===== src/rtl/tone_waveform_core.sv =====
// Phase-accumulator oscillator: saw / pulse / quarter-wave sine / silence behind one registered sample.
// Optional build macro AMPLITUDE_SCALE_EN scales every sample by amplitude/256.
module tone_waveform_core #(
  parameter int ACC_W     = 24,
  parameter int LUT_DEPTH = 256
) (
  input  logic        clk,
  input  logic        rst,
  input  logic [15:0] tone_freq,
  input  logic [1:0]  waveform_select,
  input  logic [11:0] pulse_width,
  input  logic [7:0]  amplitude,
  output logic [15:0] dout
);

  // Elaboration-time table entry: round(32767*sin(pi*(2k+1)/1024)) via a Q30 Taylor series.
  function automatic logic [14:0] sine_entry(input int k);
    longint x;
    longint x2;
    longint term;
    longint sum;
    longint scaled;
    x    = (64'sd3373259426 * longint'(2 * k + 1)) / 64'sd1024;
    x2   = (x * x) >>> 30;
    term = x;
    sum  = x;
    for (int n = 1; n < 8; n++) begin
      term = -((term * x2) >>> 30) / longint'((2 * n) * (2 * n + 1));
      sum  = sum + term;
    end
    scaled = (sum * 64'sd32767 + (64'sd1 <<< 29)) >>> 30;
    return scaled[14:0];
  endfunction

  logic [14:0] sine_rom [LUT_DEPTH];

  for (genvar k = 0; k < LUT_DEPTH; k++) begin : g_rom
    localparam logic [14:0] ENTRY = sine_entry(k);
    assign sine_rom[k] = ENTRY;
  end

  logic [ACC_W-1:0] acc_q, acc_d;
  logic [15:0]      dout_q, dout_d;
  logic [15:0]      wave;
  logic [9:0]       phase;
  logic [7:0]       sine_idx;
  logic [14:0]      sine_mag;
  logic [15:0]      sine_val;

  assign acc_d = acc_q + ACC_W'(tone_freq);

  // Odd quadrants read the table backwards; 255-i is just the bitwise inverse of i.
  assign phase    = acc_q[23:14];
  assign sine_idx = phase[8] ? ~phase[7:0] : phase[7:0];
  assign sine_mag = sine_rom[sine_idx];
  assign sine_val = phase[9] ? (16'd32767 - {1'b0, sine_mag})
                             : (16'd32768 + {1'b0, sine_mag});

  always_comb begin
    wave = 16'h8000;
    case (waveform_select)
      2'd0:    wave = acc_q[23:8];
      2'd1:    wave = (acc_q[23:12] <= pulse_width) ? 16'hFFFF : 16'h0000;
      2'd2:    wave = sine_val;
      default: wave = 16'h8000;
    endcase
  end

`ifdef AMPLITUDE_SCALE_EN
  logic [23:0] scaled_prod;
  assign scaled_prod = {8'h00, wave} * {16'h0000, amplitude};
  assign dout_d      = scaled_prod[23:8];
`else
  logic unused_amplitude;
  assign unused_amplitude = ^amplitude;
  assign dout_d           = wave;
`endif

  always_ff @(posedge clk or posedge rst) begin
    if (rst) begin
      acc_q  <= '0;
      dout_q <= 16'h0000;
    end else begin
      acc_q  <= acc_d;
      dout_q <= dout_d;
    end
  end

  assign dout = dout_q;

endmodule


===== config.mk =====
export PLATFORM = asap7
export DESIGN_NAME = tone_waveform_core
export DESIGN_NICKNAME = d
export VERILOG_FILES = /design/src/rtl/tone_waveform_core.sv
export SDC_FILE = /design/constraint.sdc
export NUM_CORES = 1
export LEC_CHECK = 0
export BUFFER_PORTS_ARGS = -buffer_cell BUFx4_ASAP7_75t_R
export CORE_AREA = 1.2 1.2 19.7 16.2
export CORNER = BC
export CTS_CLUSTER_DIAMETER = 30
export DETAILED_ROUTE_END_ITERATION = 8
export DIE_AREA = 0 0 20.9 17.4
export GPL_TIMING_DRIVEN = 1
export PLACE_DENSITY = 0.61
export SLEW_MARGIN = 10
export SYNTH_ARGS = -nofsm -noshare
export SYNTH_HDL_FRONTEND = slang
export SYNTH_SLANG_ARGS = --single-unit

===== constraint.sdc =====
# times in ps, capacitances in fF
create_clock -name clk -period 550 [get_ports clk]
set_clock_uncertainty 10 [all_clocks]
set_input_delay 55 -clock clk [delete_from_list [all_inputs] [get_ports clk]]
set_output_delay 55 -clock clk [all_outputs]
set_load 3 [all_outputs]

# [After elaboration in Yosys (flattened, before gate mapping)]
# Memory sizes are Yosys's and may differ from the RTL's.
# Cells that the tools add are included.
# W data, S select, Z words.
[totals] romBits=3840 inputBits=40 ram_bits=0 memories=1 wordCells=19 out_inout_bits=16 register_bits=40 latch_bits=0
[op_classes] bitwise_logic=2 magnitude_cmp=2 n_eq_ne=2 n_mul=0 muxes=6 reduce_logical=1 div=0 add_sub_neg=3 shift=0
[mem_list] name="(no name shown)" depth=256 word_bits=15 read_ports=1 rd_clocked_by_memory_dff=0 write_ports=0 line_no="55" text="assign sine_mag = sine_rom[sine_idx];"
[ops] operator="$pmux W16 S3" count=1
[ops] operator="$mux W16" count=2
[ops] operator="$mux W15" count=2
[ops] operator="$add A24 B16 Y24" count=1
[ops] operator="$add A16 B15 Y16 const A" count=1
[ops] operator="$sub A15 B15 Y16 const A" count=1
[ops] operator="$le A12 B12 Y1" count=1
[ops] operator="$ge A9 B9 Y1 const B" count=1
[ops] operator="$not A8 Y9" count=1
[ops] operator="$mux W8" count=1
[ops] operator="$not A8 Y8" count=1
[ops] operator="$eq A2 B1 Y1 const B" count=1
[ops] operator="$eq A2 B2 Y1 const B" count=1
[ops] operator="$logic_not A2 Y1" count=1

# [Longest topological paths before layout]
# Gate-level depths: netlist (run 1).
[logic_depth] depth_word=9 mapped_depth=13 mapped_depth_nobuf=12

# [Worst setup path before layout (run 1)]
# No wires, ideal clock.
[synth_timing] kind="reg2reg" start="reg acc_q[22]" end="reg dout_q[5], in the netlist dout[5]" path_stages_with_launch=12 slack_ps=252.9 required_ps=525.3 setup_ps=14.7 arrival_ps=272.4 n_path_buf=2 synth_period_minus_slack_ps=297.1 cell_sequence="DFFASRHQNx1 > BUFx12f > XNOR2x1 > BUFx2 > AND2x2 > OR3x1 > AO32x1 > OR4x1 > OA211x2 > OA21x2 > XNOR2x1 > AO31x2"
[synth_between] elab_chain_len=8 elab_cells_between_ends=11 classes_between="add/sub (2); order compare (1); mux (6); bitwise (1); memory (1)"
[synth_rtl] element="from (decl)" line_no="42" text="logic [ACC_W-1:0] acc_q, acc_d;"
[synth_rtl] element="from (signal assigned)" line_no="81" text="acc_q <= '0;"
[synth_rtl] element="from (signal assigned)" line_no="84" text="acc_q <= acc_d;"
[synth_rtl] element="$mux W8" line_no="54" text="assign sine_idx = phase[8] ? ~phase[7:0] : phase[7:0];"
[synth_rtl] element="$not A8 Y9 (not written as such)" line_no="55"
[synth_rtl] element="$mem_v2 Z256 W15"
[synth_rtl] element="$mux W15 (not written as such) (2 in series)" line_no="55"
[synth_rtl] element="$add A16 B15 Y16 / $sub A15 B15 Y16 (equally long branches)" line_no="57, 56"
[synth_rtl] element="$mux W16" line_no="56" text="assign sine_val = phase[9] ? (16'd32767 - {1'b0, sine_mag})"
[synth_rtl] element="$pmux W16 S3 *" line_no="61" text="case (waveform_select)"
[synth_rtl] element="via dout_d[5]" line_no="43" text="logic [15:0] dout_q, dout_d;"
[synth_rtl] element="to (signal assigned)" line_no="85" text="dout_q <= dout_d;"
[synth_rtl] element="to (decl)" line_no="43"
# Mark *: on every way through the listed nets, which the timed path passes. The rest lies on a longest branch. The select of a mux whose other input is x is not followed.

# [Final worst setup path (run 1)]
[layout_timing] start="reg acc_q[22]" end="reg dout_q[9], in the netlist dout[9]"
# The elaborated chain is that of the path after synthesis.

==> flow_summary_export.csv, run 1 <==
group,metric,value,unit
run_status,outcome,"complete, no violations",
clock_network,clk_latency,44,ps
detailed_routing,ant_nets,0,
place,globalplace.congestion,0.654,
synthesis,synth_seq_area_share,0.125,
die,row_count,55,
place,pre_cts_ws,105,ps
hold_path,hold_class,"primary input to flop",
global_routing,grt_pass1_vias,9054,
clock_network,path_clk_slew,18,ps
detailed_routing,wl_per_cell,3.11,um
synthesis,synthesis.instances,1067,
die,chipHeight,17.4,um
clock_network,root_buffer,"BUFx4",
synthesis,ys_ff_latch,40,
critical_path,crit_path_frequent_cell,"AO21x1",
critical_path,rrSetupSlack,96,ps
timing,worst_pin_slew,168,ps
timing,rsz0062_at_grt,"no",
finish,area_growth,2.69,%
clock_network,clkSinkCount,40,
finish,fin_nets,1110,
timing,fin_crit_sh,0.825,
clock_network,cts_made_buffers,5,
synthesis,syn_area_per_cell,0.114,sq um
synthesis,ys.flop_type,"DFFASRHQNx1",
clock_network,tritoncts,"done",
timing,final_max_slew_viol_count,0,
finish,n_antenna_cell,0,
synthesis,yosysUniqueCellTypes,45,
place,io_buffers,47,
clock_network,cts_max_path_buffers,2,
critical_path,crit_required,571,ps
critical_path,critical_path_class,"flop to flop",
critical_path,cp_max_fo,31,
clock_network,ctsResizeCount,0,
critical_path,cp_cell_sequence,"BUFx3 -> XNOR2x2 -> NAND2x1 -> AOI211x1 -> AO33x2 -> OR4x1 -> AO32x1 -> XNOR2x1 -> AO21x1 -> AO21x1",
die,die_w,20.9,um
detailed_routing,drc_errors,0,
critical_path,arrival,474,ps
timing,hold_viol,0,
critical_path,slowest_stage,"DFFASRHQNx1",
clock_network,holdBufCountCts,0,
detailed_routing,drtPass1Iterations,4,
timing,max_freq,2.20,GHz
global_routing,grt_max_degree,60,
place,hpwlAfterDp,2.55,mm
job,maxCapViolCount,0,
critical_path,max_stage_delay,85,ps
detailed_routing,vias,11100,
timing,tns,0,ps
timing,setup_viol,0,
synthesis,ys_async_sr_fraction,1.00,
detailed_routing,wirelength,3.67,mm
detailed_routing,routed_via_density,9.41,
clock_network,ctsHtreeMaxLevel,2,
global_routing,grt_use_total,0.116,
die,io_pins,56,
die,fp.dieArea,364,sq um
finish,drive_gt1_frac,0.363,
timing,relSlewSlack,0.475,
clock_network,post-cts-setup-buffer-count,0,
critical_path,cp-start-kind,"flop",
timing,fin_ws,96.3,ps
global_routing,gr-total-overflow,0,
timing,fin_crit,454,ps
critical_path,end_kind,"flop",
die,start_util,0.444,
die,core,273,sq um
global_routing,grt_pass1_wl,5.36,mm
synthesis,synth_warnings,1,
detailed_routing,drtIter0Drc,401,
synthesis,syn_area,121,sq um
Yosys cell counts (32+ instances only):
library cell	count	share of area
OR3x1	64	0.046
XNOR2x2	54	0.071
AND2x2	66	0.048
OA211x2	52	0.050
OA21x2	58	0.049
AND3x1	53	0.038
AO221x1	53	0.064
DFFASRHQNx1	40	0.12
BUFx2	79	0.047
AO21x1	139	0.10
NOR2x1	32	0.023
NAND2x1	60	0.043
INVx1	58	0.021
metal layers:
metal	wire (um)	track usage	share of wire
M5	54	0.0111	0.015
M7	0	0	0
M2	1360	0.303	0.37
M6	0	0	0
M3	1590	0.208	0.43
M4	660	0.0470	0.18
sequential cells by signal, indices dropped and copies added, names as in the netlist:
signal and flops:
acc_q 24, dout 16
metrics by stage:
stage               utilization  hold WS [ps]  cells  area (sq um)
floorplan                     -          40.6   1106           123
global placement          0.453          41.8   1172           124
detailed placement        0.453          42.0   1172           124
CTS                       0.456          20.7   1179           125
global route              0.456          18.7   1179           125
finish                    0.456          21.6   1179           125
worst max-delay path: cells and delay by family, from the launching register on:
kind	cells	cell delay, ps
flip-flops	1	85
buffers and inverters	1	44
AND/OR/NAND/NOR	2	106
AO/OA/AOI/OAI	5	106
XOR/XNOR	2	74
area by class of cell:
cell class | count | area (sq um)
well taps | 110 | 3.21
multi-input cells | 855 | 94.1
tie cells | 40 | 1.75
inverters | 58 | 2.54
flip-flops and latches | 40 | 15.2
clock inverters | 1 | 0.0875
repair buffers | 69 | 7.01
fillers | 1480 | 149
clock buffers | 6 | 0.744
worst paths after layout:
check | cells past startpoint | to | start
worst max-delay path | 10 | dout[9] | acc_q[22]
worst min-delay path | 2 | acc_q[0] | tone_freq[0]
worst max register to register | 10 | dout[9] | acc_q[22]
worst min register to register | 1 | acc_q[0] | acc_q[0]
max in group asynchronous | 3 | acc_q[22] | rst
min in group asynchronous | 3 | dout[7] | rst
cells in the final DEF (no fill, tap or decap), types with 6 or more instances in the layout:
cell           n
AO21x1       139
AND2x2        66
OR3x1         64
NAND2x1       60
INVx1         58
OA21x2        58
XNOR2x2       54
AND3x1        53
AO221x1       53
OA211x2       52
BUFx4         52
DFFASRHQNx1   40
TIEHIx1       40
NOR2x1        32
OR4x1         27
XOR2x2        22
AO32x1        22
AOI21x1       21
OR2x2         19
MAJx2         17
BUFx3         17
AND4x1        16
AO22x1        15
OAI21x1       12
OA22x2         6
XNOR2x1        6
kinds of logic after synthesis:
| logic type | Yosys count | synth area share |
|---|---|---|
| flops | 40 | 0.125 |
| xor+xnor | 83 | 0.111 |
| fa+ha+maj | 18 | 0.0201 |
| simple gates | 348 | 0.262 |
| other cells | 1 | 0.000361 |
| compound gates | 406 | 0.383 |
| buf+inv | 171 | 0.0991 |
Power of run 1 is left out: the tool's default activity adds up to more than one toggle a clock period on the data nets, which glitch-free logic cannot reach.
==> run 2, diff against run 1 <==
--- a/config.mk
+++ b/config.mk
@@ -5,14 +5,15 @@
 export SDC_FILE = /design/constraint.sdc
 export NUM_CORES = 1
 export LEC_CHECK = 0
+export ABC_AREA = 1
 export BUFFER_PORTS_ARGS = -buffer_cell BUFx4_ASAP7_75t_R
-export CORE_AREA = 1.2 1.2 19.7 16.2
+export CORE_AREA = 1.2 1.2 19.8 16.3
 export CORNER = BC
 export CTS_CLUSTER_DIAMETER = 30
 export DETAILED_ROUTE_END_ITERATION = 8
-export DIE_AREA = 0 0 20.9 17.4
+export DIE_AREA = 0 0 21 17.5
 export GPL_TIMING_DRIVEN = 1
-export PLACE_DENSITY = 0.61
+export PLACE_DENSITY = 0.63
 export SLEW_MARGIN = 10
 export SYNTH_ARGS = -nofsm -noshare
 export SYNTH_HDL_FRONTEND = slang
==> constraint.sdc (replaced) <==
# times in ps, capacitances in fF
create_clock -name clk -period 414 [get_ports clk]
set_clock_uncertainty 10 [all_clocks]
set_input_delay 41.4 -clock clk [delete_from_list [all_inputs] [get_ports clk]]
set_output_delay 41.4 -clock clk [all_outputs]
set_load 3 [all_outputs]
==> run 2 against run 1 <==
Non-clock buffer count grew 5; via count shrank 6.4%; final cell count grew 10%; routed wire length shrank 3.5%; global-route usage shrank 0.081 points; first-iteration DRC count shrank 45%.
==> flow_summary_export.csv, run 2 <==
group,metric,value,unit
timing,worst_pin_slew,140,ps
synthesis,synth.top_cell.area_share,0.135,
finish,n_antenna_cell,0,
synthesis,synth_seq_area_share,0.124,
finish,final_common_cell,"NAND2x1",
global_routing,gr-total-overflow,0,
detailed_routing,drtIter0Drc,219,
synthesis,synth_area_leader_cell,"NAND2x1",
global_routing,grt_pass1_vias,8790,
hold_path,hold_class,"primary input to flop",
clock_network,tritoncts,"done",
place,dpl_cell_area,129,sq um
synthesis,ys_ff_latch,40,
detailed_routing,wl_per_cell,2.73,um
detailed_routing,ant_nets,0,
global_routing,grt_util_m2,0.285,
die,core,275,sq um
die,start_util,0.446,
synthesis,syn_area,123,sq um
global_routing,grtUsagem3,0.209,
timing,rsz0062_at_grt,"no",
synthesis,ys_async_sr_fraction,1.00,
die,io_pins,56,
die,fp.dieArea,368,sq um
global_routing,grt.busiest_layer,"M2",
die,row_count,55,
synthesis,ys.flop_type,"DFFASRHQNx1",
clock_network,clk_latency,44,ps
global_routing,grtUsagem4,0.0516,
synthesis,synth_warnings,1,
timing,fin_ws,34.9,ps
finish,fin_nets,1229,
detailed_routing,drtPass1Iterations,4,
synthesis,syn_area_per_cell,0.109,sq um
place,globalplace.congestion,0.661,
timing,fin_crit_sh,0.916,
critical_path,cp-start-kind,"flop",
place,dp.cells,1291,
place,pre_cts_ws,45.9,ps
critical_path,arrival,400,ps
global_routing,grt_pass1_wl,5.17,mm
place,io_buffers,47,
finish,final_cell_mix,"NAND2x1 (190), NOR2x1 (160), AOI21x1 (120), OAI21x1 (111), INVx1 (104)",
finish,drive_gt1_frac,0.218,
synthesis,synth_commonest_cells,"NAND2x1 (190), NOR2x1 (160), AOI21x1 (120)",
clock_network,clkSinkCount,40,
finish,area_growth,5.57,%
timing,tns,0,ps
clock_network,root_buffer,"BUFx4",
clock_network,ctsHtreeMaxLevel,2,
synthesis,synthesis.instances,1130,
clock_network,path_clk_slew,19,ps
clock_network,holdBufCountCts,0,
run_status,outcome,"complete, no violations",
detailed_routing,wirelength,3.54,mm
finish,regMostFlops,"acc_q",
global_routing,grt_use_total,0.115,
timing,final_max_slew_viol_count,0,
detailed_routing,routed_via_density,7.99,
job,maxCapViolCount,0,
timing,setup_viol,0,
critical_path,critical_path_class,"flop to flop",
clock_network,cts_made_buffers,5,
clock_network,post-cts-setup-buffer-count,0,
synthesis,yosys-top-cells-area,"NAND2x1 (14%), DFFASRHQNx1 (12%), NOR2x1 (11%)",
finish,fin_area,130,sq um
clock_network,cts_max_path_buffers,2,
detailed_routing,vias,10400,
detailed_routing,drc_errors,0,
finish,largest_register_ffs,24,
critical_path,end_kind,"flop",
critical_path,crit_required,435,ps
timing,hold_viol,0,
clock_network,ctsResizeCount,0,
die,die_w,21,um
die,chipHeight,17.5,um
timing,relSlewSlack,0.562,
timing,max_freq,2.64,GHz
place,hpwlAfterDp,2.83,mm
synthesis,yosys.cell_count.top_type,"NAND2x1",
finish,fin_cells,1298,
synthesis,yosysUniqueCellTypes,41,
critical_path,cp_max_fo,18,
finish,fill_cells,1478,
global_routing,grt_max_degree,41,
timing,fin_crit,379,ps
==> run 2: changes by cell type after synthesis, moves of 38 or more <==
cell     before  now
AO21x1      139   76
AO221x1      53    1
AOI21x1      21  120
BUFx2        79   14
INVx1        58  104
NAND2x1      60  190
NOR2x1       32  160
OA211x2      52    3
OAI21x1      12  111
OR3x1        64    3
XNOR2x2      54   16
==> run 2: critical path: stages, from the launching register on <==
cell,delay [ps]
DFFASRHQNx1,79
XOR2x2,72
NAND2x1,36
NAND2x1,39
NOR2x1,21
INVx1,11
NAND2x1,8
NAND2x1,14
AOI21x1,10
NAND2x1,14
NAND2x1,11
AND2x2,19
OAI21x1,9
==> run 2: kinds of logic after synthesis <==
logic type	Yosys count	share of synthesized area
buffers and inverters	170	0.0903
AND/OR/NAND/NOR	494	0.376
adder cells (fa/ha/maj)	3	0.00380
XOR/XNOR	60	0.0786
AO/OA/AOI/OAI	362	0.328
other	1	0.000356
flip-flops	40	0.124
==> run 2: cell type report <==
class	count	area, sq um	share of cell area
clock buffers	6	0.744	0.00574
clock inverters	1	0.0875	0.000675
inverters	108	4.78	0.0369
multi-input cells	919	96.5	0.744
flip-flops and latches	40	15.2	0.117
well taps	110	3.21	0.0247
tie cells	40	1.75	0.0135
repair buffers	74	7.39	0.0570
==> run 2: final timing paths <==
path                               from  endpoint  slack [ps]  cells after the start
setup / recovery              acc_q[22]   dout[7]          35                     12
hold / removal             tone_freq[0]  acc_q[0]           6                      2
setup reg to reg              acc_q[22]   dout[7]          35                     12
hold reg to reg                acc_q[0]  acc_q[0]          44                      1
max in group asynchronous           rst  acc_q[6]         348                      3
min in group asynchronous           rst   dout[5]          18                      3
==> run 2: stage by stage <==
stage / util / hold slack (ps)
detailed placement: 0.468 / 43.7
CTS: 0.471 / 4.80
global route: 0.471 / 3.62
floorplan: - / 37.5
global placement: 0.468 / 43.4
finish: 0.471 / 6.50
==> run 2: metal layers <==
layer | vias up | share of wire | wire length [um]
M1 | 3756 | - | -
M2 | 5537 | 0.36 | 1280
M3 | 961 | 0.44 | 1550
M4 | 111 | 0.17 | 601
M5 | 10 | 0.027 | 94
M6 | 2 | 0.0014 | 5
M7 | - | 0 | 0
Power of run 2 is left out for the same reason.
